File: src/rtl/instr_issue_queue.sv
// -----------------------------------------------------------------------------
// instr_issue_queue
//
// Feed stage in front of the adaptive control unit. Incoming opcodes are
// buffered in a small FIFO and issued one opcode/valid pair per cycle. A
// hysteresis governor selects LowPower (0) or HighPerf (1) from the queue
// occupancy. In LowPower the issue rate is throttled to one issue every
// LP_ISSUE_GAP cycles.
//
// Optional feature macro: ISSUE_STATS_EN
//   defined   -> issued_cnt counts issued opcodes (wraps at 2^16, reset only)
//   undefined -> issued_cnt is tied to 0
//
// Ports:
//   clk            system clock, rising edge
//   rst_n          synchronous active-low reset
//   in_opcode      opcode to enqueue
//   in_valid       in_opcode valid
//   in_ready       queue can accept this cycle (!full && !flush, 0 in reset)
//   flush          synchronous queue clear
//   mode_force_en  override the governor
//   mode_force_val forced mode (0=LowPower, 1=HighPerf)
//   opcode         issued opcode (0 when not valid)
//   valid          one-cycle pulse per issued opcode
//   mode           mode select (0=LowPower, 1=HighPerf)
//   occupancy      registered entry count, 0..DEPTH
//   issued_cnt     issue statistics
// -----------------------------------------------------------------------------
module instr_issue_queue #(
  parameter int DEPTH        = 8,
  parameter int OPC_W        = 3,
  parameter int HI_THRESH    = 6,
  parameter int LO_THRESH    = 2,
  parameter int LP_ISSUE_GAP = 4,
  parameter int MIN_DWELL    = 16
) (
  input  logic                       clk,
  input  logic                       rst_n,
  input  logic [OPC_W-1:0]           in_opcode,
  input  logic                       in_valid,
  output logic                       in_ready,
  input  logic                       flush,
  input  logic                       mode_force_en,
  input  logic                       mode_force_val,
  output logic [OPC_W-1:0]           opcode,
  output logic                       valid,
  output logic                       mode,
  output logic [$clog2(DEPTH):0]     occupancy,
  output logic [15:0]                issued_cnt
);

  localparam int AW    = $clog2(DEPTH);
  localparam int OCC_W = AW + 1;
  localparam int DW    = $clog2(MIN_DWELL + 1);
  localparam int GW    = (LP_ISSUE_GAP > 1) ? $clog2(LP_ISSUE_GAP) : 1;

  typedef enum logic {
    LOWPOWER = 1'b0,
    HIGHPERF = 1'b1
  } mode_e;

  logic [OPC_W-1:0] mem [DEPTH];
  logic [AW-1:0]    wr_ptr;
  logic [AW-1:0]    rd_ptr;
  logic [OCC_W-1:0] occ_q;
  logic [GW-1:0]    gap_q;
  logic [DW-1:0]    dwell_q;
  mode_e            state_q;
  mode_e            state_d;
  logic             full;
  logic             push;
  logic             pop;

  // There is deliberately no push/pop bypass: a full queue refuses input
  // even if the head leaves in the same cycle.
  assign full     = (occ_q == OCC_W'(DEPTH));
  assign in_ready = rst_n && !full && !flush;
  assign push     = in_valid && in_ready;
  assign pop      = (occ_q != '0) && (gap_q == '0) && !flush;

  assign occupancy = occ_q;
  assign mode      = state_q;

  // Storage has no reset; only entries between the pointers are meaningful.
  always_ff @(posedge clk) begin
    if (push) begin
      mem[wr_ptr] <= in_opcode;
    end
  end

  always_ff @(posedge clk) begin
    if (!rst_n) begin
      wr_ptr <= '0;
      rd_ptr <= '0;
      occ_q  <= '0;
      opcode <= '0;
      valid  <= 1'b0;
    end else if (flush) begin
      wr_ptr <= '0;
      rd_ptr <= '0;
      occ_q  <= '0;
      opcode <= '0;
      valid  <= 1'b0;
    end else begin
      if (push) begin
        wr_ptr <= wr_ptr + 1'b1;
      end
      if (pop) begin
        opcode <= mem[rd_ptr];
        valid  <= 1'b1;
        rd_ptr <= rd_ptr + 1'b1;
      end else begin
        opcode <= '0;
        valid  <= 1'b0;
      end
      case ({push, pop})
        2'b10:   occ_q <= occ_q + 1'b1;
        2'b01:   occ_q <= occ_q - 1'b1;
        default: occ_q <= occ_q;
      endcase
    end
  end

  // Issue throttle. Keyed on the next mode so that entering HighPerf
  // clears any pending gap at the same edge; the load uses the current mode
  // because that is the mode the issue happened in.
  always_ff @(posedge clk) begin
    if (!rst_n) begin
      gap_q <= '0;
    end else if (flush || (state_d == HIGHPERF)) begin
      gap_q <= '0;
    end else if (pop && (state_q == LOWPOWER)) begin
      gap_q <= GW'(LP_ISSUE_GAP - 1);
    end else if (gap_q != '0) begin
      gap_q <= gap_q - 1'b1;
    end
  end

  // Governor next-state. Decisions look at registered occupancy only, and a
  // switch is allowed only once the dwell counter has saturated.
  always_comb begin
    state_d = state_q;
    if (mode_force_en) begin
      state_d = mode_e'(mode_force_val);
    end else if (state_q == LOWPOWER) begin
      if ((occ_q >= OCC_W'(HI_THRESH)) && (dwell_q == DW'(MIN_DWELL))) begin
        state_d = HIGHPERF;
      end
    end else begin
      if ((occ_q <= OCC_W'(LO_THRESH)) && (dwell_q == DW'(MIN_DWELL))) begin
        state_d = LOWPOWER;
      end
    end
  end

  // Mode register and dwell counter; flush leaves both untouched.
  always_ff @(posedge clk) begin
    if (!rst_n) begin
      state_q <= LOWPOWER;
      dwell_q <= '0;
    end else begin
      state_q <= state_d;
      if (state_d != state_q) begin
        dwell_q <= '0;
      end else if (dwell_q != DW'(MIN_DWELL)) begin
        dwell_q <= dwell_q + 1'b1;
      end
    end
  end

`ifdef ISSUE_STATS_EN
  logic [15:0] issued_q;

  // Counts alongside valid so the value matches the pulses seen so far.
  always_ff @(posedge clk) begin
    if (!rst_n) begin
      issued_q <= '0;
    end else if (pop) begin
      issued_q <= issued_q + 16'd1;
    end
  end

  assign issued_cnt = issued_q;
`else
  assign issued_cnt = '0;
`endif

endmodule

File: config.mk
export PLATFORM = asap7
export DESIGN_NAME = instr_issue_queue
export DESIGN_NICKNAME = d
export VERILOG_FILES = /design/src/rtl/instr_issue_queue.sv
export SDC_FILE = /design/constraint.sdc
export NUM_CORES = 1
export LEC_CHECK = 0
export ABC_CLOCK_PERIOD_IN_PS = 510
export BUFFER_PORTS_ARGS = -buffer_cell BUFx2_ASAP7_75t_R
export CORE_MARGIN = 1.5
export CORE_UTILIZATION = 62
export CORNER = TC
export CTS_BUF_LIST = BUFx16f_ASAP7_75t_R
export CTS_CLUSTER_DIAMETER = 5
export DETAILED_ROUTE_END_ITERATION = 12
export GPL_ROUTABILITY_DRIVEN = 0
export PLACE_DENSITY = 0.87
export SLEW_MARGIN = 20
export SYNTH_ARGS = -nofsm -noshare
export SYNTH_HDL_FRONTEND = slang
export SYNTH_SLANG_ARGS = --single-unit
File: constraint.sdc
# times in ps, capacitances in fF
create_clock -name clk -period 510 [get_ports clk]
set_input_delay 25.5 -clock clk [delete_from_list [all_inputs] [get_ports clk]]
set_output_delay 25.5 -clock clk [all_outputs]
set_load 0.5 [all_outputs]
==> results of run 1 <==
==> cell type report <==
class                      count  area [sq um]  area share, %
inverter                      32         1.414          3.767
multi-input combinational    174         17.39          46.33
tap                           54         1.575          4.194
clock buffer                   5         1.604          4.272
clock inverter                 2        0.1312         0.3495
tie                           16        0.6998          1.864
timing repair buffer          18         1.312          3.495
sequential                    46         13.41          35.73
==> worst register-to-register path, stage by stage (launching register included) <==
cell	delay, ps
DFFHQNx1	79
AND4x1	45
OR3x1	48
AOI21x1	34
FAx1	29
INVx1	19
AND4x1	23
OR3x1	33
AOI21x1	12
==> power breakdown <==
| part | internal, mW | switching (mW) |
|---|---|---|
| sequential | 0.114 | 0.00433 |
| combinational | 0.0128 | 0.0118 |
| clock | 0.0689 | 0.0400 |
==> state kept, by name, summed over array words and instances (netlist names) <==
name       cells
valid          1
dwell_q        5
mode           1
wr_ptr         3
occupancy      4
rd_ptr         3
mem           24
opcode         3
gap_q          2
==> cells in the mapped netlist, drive strengths merged, types with 6 or more instances <==
cell type	instances	area (sq um)
DFFHQN	46	13.41
NAND2	41	3.587
INV	32	1.414
BUF	24	1.895
OA21	22	2.245
OR3	17	1.502
AND3	16	1.400
OA211	14	1.633
AND2	8	0.6998
AND4	8	0.8165
NOR2	7	0.6124
OR4	7	0.7144
AO21	6	0.5249
==> per-stage QoR <==
step | power, mW | util, % | instances | hold WS [ps] | instance area (sq um)
final | 0.2520 | 69.61 | 347 | 18.95 | 37.54
after global routing | 0.2579 | 69.61 | 347 | 20.70 | 37.54
after CTS | 0.2527 | 69.61 | 347 | 19.33 | 37.54
after detailed placement | 0.1452 | 66.40 | 340 | 60.57 | 35.81
after global placement | 0.1448 | 66.40 | 340 | 60.04 | 35.81
after floorplan | 0.1425 | - | 292 | 36.34 | 34.82
==> metal layers <==
layer / part of all wire [%] / global-route usage, % / vias to the layer above
M7: 0 / 0 / -
M6: 0 / 0 / 0
M5: 3.5 / 1.900 / 0
M4: 9.4 / 2.204 / 21
M3: 46 / 12.45 / 143
M2: 41 / 15.97 / 1223
M1: - / - / 934
==> path summary, 6_finish.rpt <==
kind	from	to	slack, ps	cells past startpoint
worst max-delay path	occupancy[2]$_SDFFE_PP0P_	occupancy[2]$_SDFFE_PP0P_	173	8
worst min-delay path	rst_n	dwell_q[1]$_SDFFE_PP0P_	19	2
worst max register to register	occupancy[2]$_SDFFE_PP0P_	occupancy[2]$_SDFFE_PP0P_	173	8
worst min register to register	gap_q[0]$_SDFFE_PP0P_	gap_q[0]$_SDFFE_PP0P_	62	1
==> cell families after synthesis <==
family | share of synthesized area [%]
compound gates | 18.01
flops | 39.27
simple gates | 29.49
other cells | 0.1280
buf+inv | 9.688
xor+xnor | 2.817
fa+ha+maj | 0.5975
==> reports/summary.txt, run 1 <==
status = finished, final reports clean
ys flop type = DFFHQNx1
Critical Path Max Stage Delay = 79 ps
DR WL M3 = 258 microns
commonest non-fill, non-tap cells in the layout = DFFHQNx1, NAND2x1, INVx1
CP startpoint kind = flip-flop
Setup crit end kind = flip-flop
Post-route DRC = 0
vias in the first global route = 2203
skew final = 2.289 ps
Worst Path Arrival = 362 ps
maxcap violations = 0
hold_buf cts = 0
Synth Cell Area = 34.16 sq um
crit share post-route = 65.99%
vias per cell = 6.689
Relative slew margins = 29.83%
Crit Path Max Fanout = 8
drt pass-1 iters = 3
H-Tree Depth = 2
Final Hold Vio Count = 0
Root Driver = BUFx16f
clk buf depth = 2
area of the die = 108.6 sq um
sequential share of the synthesized area = 39.27%
first-pass GRT wire length = 976 microns
Post-CTS Setup Bufs = 0
setup violators final = 0
GRT Total Usage = 6.681%
# fillers = 280
Via Count = 2321
Die Ht = 10.42 microns
total congestion overflow = 0
M4 WL post-DR = 53 microns
pre-CTS setup slack = 175.3 ps
FMAX = 2971 MHz
Top Ports = 35
Std-Cell Rows = 27
crit-path cells = AND4x1, OR3x1, AOI21x1, FAx1, INVx1, AND4x1, OR3x1, AOI21x1
total CTS buffers = 5
Die X = 10.42 microns
CTS tree = built
Nets = 303
diode count = 0
Area Growth Syn to Fin = 9.902%
port bufs = 18
Worst Tran Pin Value = 224.5 ps
CP Buf/Inv Count = 1
RSZ-0062 raised after global routing = false
Worst Path Required = 536 ps
FF+latch count, synth = 46
Pwr Density = 6711 mW/mm^2
Tmin final = 336.6 ps
Leakage = 34.86 nW
routed len/inst = 1.631 microns
initial core utilization = 63.34%
Worst-Skew Late Latency = 40 ps
final antenna-violating net count = 0
CP delay by family, top = simple AND/OR/NAND/NOR gates
Gate Count Post-Synth = 277
Worst-path clk slew = 11 ps
routed wire length = 566 microns
Resized cells post-CTS = 0
most common cell after layout, fill and taps aside = DFFHQNx1
Max Slew Vio Count = 0
1st-iter DRT viols = 54
Peak supply drop = 2971 uV
Final WS setup = 173.4 ps
CP max-delay cell = DFFHQNx1
DRT M2 WL = 232 microns
Mapped Avg Cell Area = 0.1233 sq um
Clock Sinks = 46
DP Wirelength = 426.3 microns
largest net degree at the start of global routing = 28
setup tns final = 0 ps
core area = 53.93 sq um
critical path class = flip-flop to flip-flop
number of distinct library cells after synthesis = 28
asr flop ratio synth = 0%
Worst Hold Class = input pin to flip-flop
Ys Warns = 1
share of post-route cells with drive strength above 1 = 27.99%
Power figures use the tool's default switching activity.
==> inputs of run 2 (changes only) <==
ABC_CLOCK_PERIOD_IN_PS = 310   (was 510)
CORE_UTILIZATION = 58   (was 62)
PLACE_DENSITY = 0.82   (was 0.87)
clock period = 310 ps   (was 510 ps; I/O delays follow)
==> run 2 against run 1 <==
Effect of this change:
- highest routed layer unchanged
- largest cell class unchanged
- via count shrank 0.69%
- worst setup slack worse by 160 ps
- wire length is 4.9% higher
- utilization decreased by 1.3 points
- sequential power up 64%
- worst hold slack lost 11 ps
- largest power group unchanged
- cell area up 1.0%
- first-iteration DRC count is 20% higher
- clock-buffer cell count is the same
==> reports/summary.txt, run 2 (synthesis gave the netlist of run 1 again) <==
Pwr Density = 10870 mW/mm^2
GRT Total Usage = 6.562%
setup tns final = 0 ps
Peak supply drop = 3444 uV
initial core utilization = 61.54%
Max Slew Vio Count = 0
post-route cell area = 37.94 sq um
Leakage = 35.79 nW
final antenna-violating net count = 0
Tmin final = 292.2 ps
area of the die = 113.9 sq um
largest net degree at the start of global routing = 28
critical path class = flip-flop to flip-flop
Resized cells post-CTS = 0
DP Wirelength = 439.3 microns
first-pass GRT wire length = 956 microns
Relative slew margins = 74.36%
Final Hold Vio Count = 0
Power Total = 0.4125 mW
port bufs = 18
share of post-route cells with drive strength above 1 = 28.52%
core area = 55.51 sq um
Worst-Skew Late Latency = 41 ps
crit share post-route = 94.25%
Top Ports = 35
Worst Path Arrival = 318 ps
vias in the first global route = 2097
Die X = 10.67 microns
setup violators final = 0
FMAX = 3423 MHz
CTS tree = built
most common cell after layout, fill and taps aside = DFFHQNx1
Std-Cell Rows = 27
Via Count = 2305
drt pass-1 iters = 2
Clock Sinks = 46
1st-iter DRT viols = 65
Area after DPL = 36.25 sq um
Crit Path Max Fanout = 7
clk buf depth = 2
max reg flops = 24
hold_buf cts = 0
DRT M2 WL = 240 microns
Area Growth Syn to Fin = 11.05%
Worst-path clk slew = 11 ps
Nets = 308
vias per cell = 6.548
H-Tree Depth = 2
DR WL M3 = 270 microns
commonest non-fill, non-tap cells in the layout = DFFHQNx1, NAND2x1, INVx1
Worst Path Required = 336 ps
Post-CTS Setup Bufs = 0
Post-route DRC = 0
Worst Setup EP = occupancy[2]$_SDFFE_PP0P_
routed len/inst = 1.688 microns
CP startpoint kind = flip-flop
Worst Hold Class = input pin to flip-flop
Die Ht = 10.67 microns
worst r2r path cells = 8
largest register by flop count = mem
reg2reg start = occupancy[1]$_SDFFE_PP0P_
worst flop-to-flop path endpoint = occupancy[2]$_SDFFE_PP0P_
total CTS buffers = 5
crit path launch = occupancy[1]$_SDFFE_PP0P_
skew final = 3.093 ps
status = finished, final reports clean
diode count = 0
Setup crit end kind = flip-flop
uppermost layer routed = M5
M4 WL post-DR = 61 microns
routed wire length = 594 microns
Hold WS = 7.983 ps
RSZ-0062 raised after global routing = false
Worst Tran Pin Value = 82.05 ps
total congestion overflow = 0
Root Driver = BUFx16f
maxcap violations = 0
internal reg-to-reg setup slack = 18 ps
run 2: changes by cell type in the layout (fill, tap and decap cells not counted), sizes merged:
cell	previous run	this run
BUF	23	28
run 2: worst min path at each step:
stage | start | to | slack, ps | cells past startpoint
after CTS | rst_n | dwell_q[1]$_SDFFE_PP0P_ | 7 | 2
after global placement | rst_n | dwell_q[1]$_SDFFE_PP0P_ | 50 | 2
after floorplan | in_opcode[0] | mem[0][0]$_DFFE_PP_ | 26 | 1
after global routing | rst_n | dwell_q[1]$_SDFFE_PP0P_ | 9 | 2
after detailed placement | rst_n | dwell_q[1]$_SDFFE_PP0P_ | 50 | 2
final | rst_n | dwell_q[1]$_SDFFE_PP0P_ | 8 | 2
run 2: final cells by class:
class,instances,area (sq um)
Sequential cell,46,13.41
Inverter,32,1.414
Timing Repair Buffer,23,1.750
Tie cell,16,0.6998
Multi-Input combinational cell,174,17.39
Tap cell,54,1.575
Fill cell,307,17.57
Clock buffer,5,1.604
Clock inverter,2,0.08748
run 2: worst max-delay path, stage by stage, from the launching register on:
cell and delay, ps:
DFFHQNx1 72, NAND2x1 18, OR3x2 48, AOI21x1 28
FAx1 24, INVx1 19, AOI211x1 17, OR3x1 38
AOI21x1 13
run 2: power breakdown:
part / switching, mW / leakage [nW] / internal, mW
clock network: 0.0641 / 2.61 / 0.113
registers: 0.00625 / 10.1 / 0.188
logic: 0.0204 / 23.1 / 0.0216
run 2: stage by stage:
step                      worst slack (ps)  utilization, %  cells
after floorplan                      7.418               -    292
after global placement               22.48           65.30    345
after detailed placement             16.80           65.30    345
after CTS                            19.09           68.35    352
after global routing                 7.259           68.35    352
final                                17.84           68.35    352
run 2: layer usage:
layer  vias up  track usage [%]
M2        1211            15.12
M4          21            2.437
M1         944                -
M6           0                0
M3         129            12.22
M7           -                0
M5           0            2.297
==> inputs of run 3 (changes only) <==
==> constraint.sdc (replaced) <==
# times in ps, capacitances in fF
create_clock -name clk -period 310 [get_ports clk]
set_input_delay 62 -clock clk [delete_from_list [all_inputs] [get_ports clk]]
set_output_delay 62 -clock clk [all_outputs]
set_load 0.5 [all_outputs]
==> run 3 against run 2 <==
Effect of this change:
- worst hold slack improved by 50 ps
- clock skew rose by 0.26 ps
- power rose by 0.97%
- critical path depth fell by 3
- sequential share of layout area fell by 0.31 points
- maximum frequency fell by 1.2%
- cell area rose by 0.88%
- first-iteration DRC count rose by 11%
- die area did not move
- largest power group unchanged
==> reports/summary.txt, run 3 (synthesis gave the netlist of run 1 again) <==
status = finished, final reports clean
Critical Path Max Stage Delay = 67 ps
Worst Hold Class = input pin to flip-flop
Root Driver = BUFx16f
Resized cells post-CTS = 0
Post-route DRC = 0
port bufs = 18
CP max-delay cell = DFFHQNx1
Setup crit end kind = output port
max reg flops = 24
vias in the first global route = 2073
Crit Path Max Fanout = 6
CP Buf/Inv Count = 3
Post-CTS Setup Bufs = 0
CTS tree = built
Die X = 10.67 microns
RSZ-0062 raised after global routing = false
clk buf depth = 2
largest net degree at the start of global routing = 16
Leakage = 36.34 nW
Worst-path clk slew = 14 ps
crit share post-route = 95.38%
setup violators final = 0
FMAX = 3382 MHz
CP delay by family, top = flip-flops
commonest non-fill, non-tap cells in the layout = DFFHQNx1, NAND2x1, INVx1
GRT Total Usage = 6.323%
Area Growth Syn to Fin = 12.04%
Pwr Density = 10880 mW/mm^2
final antenna-violating net count = 0
Worst Tran Pin Value = 76.56 ps
critical path class = flip-flop to output port
crit-path cells = INVx1, OR3x2, BUFx3, AND2x2, BUFx2
DP Wirelength = 436.8 microns
1st-iter DRT viols = 72
Relative slew margins = 76.07%
Worst Path Required = 248 ps
setup tns final = 0 ps
Die Ht = 10.67 microns
routed wire length = 576 microns
Via Count = 2311
area of the die = 113.9 sq um
Final Core Density = 68.95%
Final Hold Vio Count = 0
share of post-route cells with drive strength above 1 = 29.47%
Clock Sinks = 46
first-pass GRT wire length = 935 microns
H-Tree Depth = 2
Peak supply drop = 3283 uV
Nets = 311
Worst-Skew Late Latency = 42 ps
Std-Cell Rows = 27
Max Slew Vio Count = 0
skew final = 3.350 ps
Top Ports = 35
CP startpoint kind = flip-flop
total congestion overflow = 0
vias per cell = 6.492
largest register by flop count = mem
drt pass-1 iters = 3
core area = 55.51 sq um
hold_buf cts = 0
routed len/inst = 1.618 microns
Worst Path Arrival = 234 ps
Tmin final = 295.7 ps
maxcap violations = 0
initial core utilization = 61.54%
most common cell after layout, fill and taps aside = DFFHQNx1
diode count = 0
total CTS buffers = 5
-- run 3: cell count changes in the layout (fill, tap and decap cells not counted) --
cell,before,now
INVx3,0,1
BUFx3,5,8
-- run 3: layout make-up --
cell class | count | area, sq um
clock buffer | 5 | 1.604
clock inverter | 3 | 0.1604
fill | 318 | 17.23
inverter | 32 | 1.414
multi-input combinational | 174 | 17.39
sequential | 46 | 13.41
tap | 54 | 1.575
tie | 16 | 0.6998
timing repair buffer | 26 | 2.012
-- run 3: path summary, 6_finish.rpt --
check	cells past startpoint	endpoint	startpoint	slack, ps
min	2	mem[4][0]$_DFFE_PP_	in_opcode[0]	58
min reg2reg	1	gap_q[0]$_SDFFE_PP0P_	gap_q[0]$_SDFFE_PP0P_	62
max	5	in_ready	occupancy[2]$_SDFFE_PP0P_	14
max reg2reg	8	occupancy[2]$_SDFFE_PP0P_	occupancy[1]$_SDFFE_PP0P_	24
-- run 3: routing by layer --
layer | vias to the layer above | global-route usage, % | wire length (microns)
M7 | - | 0 | 0
M2 | 1209 | 15.37 | 247
M6 | 0 | 0 | 0
M1 | 951 | - | -
M4 | 22 | 2.330 | 57
M3 | 129 | 11.42 | 251
M5 | 0 | 1.778 | 19
-- run 3: worst register-to-register path, stage by stage (launching register included) --
cell      delay (ps)
DFFHQNx1          69
AND4x1            30
OR3x1             35
AOI21x1           29
FAx1              26
INVx1             19
AOI211x1          17
OR3x1             36
AOI21x1           12
-- run 3: per-stage QoR --
stage	worst slack (ps)	instances	total power [mW]	hold WS [ps]	instance area, sq um
floorplan	7.418	292	0.2344	58.87	34.82
global placement	19.47	348	0.2395	61.06	36.51
detailed placement	11.92	348	0.2399	61.50	36.51
CTS	14.26	356	0.4171	59.17	38.27
global route	5.367	356	0.4257	57.15	38.27
finish	14.34	356	0.4166	57.58	38.27
-- run 3: power breakdown --
group          leakage (nW)  internal [mW]  switching, mW  total (mW)
logic                  23.6         0.0220         0.0204      0.0425
registers              10.1          0.187        0.00633       0.194
clock network          2.69          0.114         0.0665       0.180
total                  36.3          0.323         0.0933       0.417
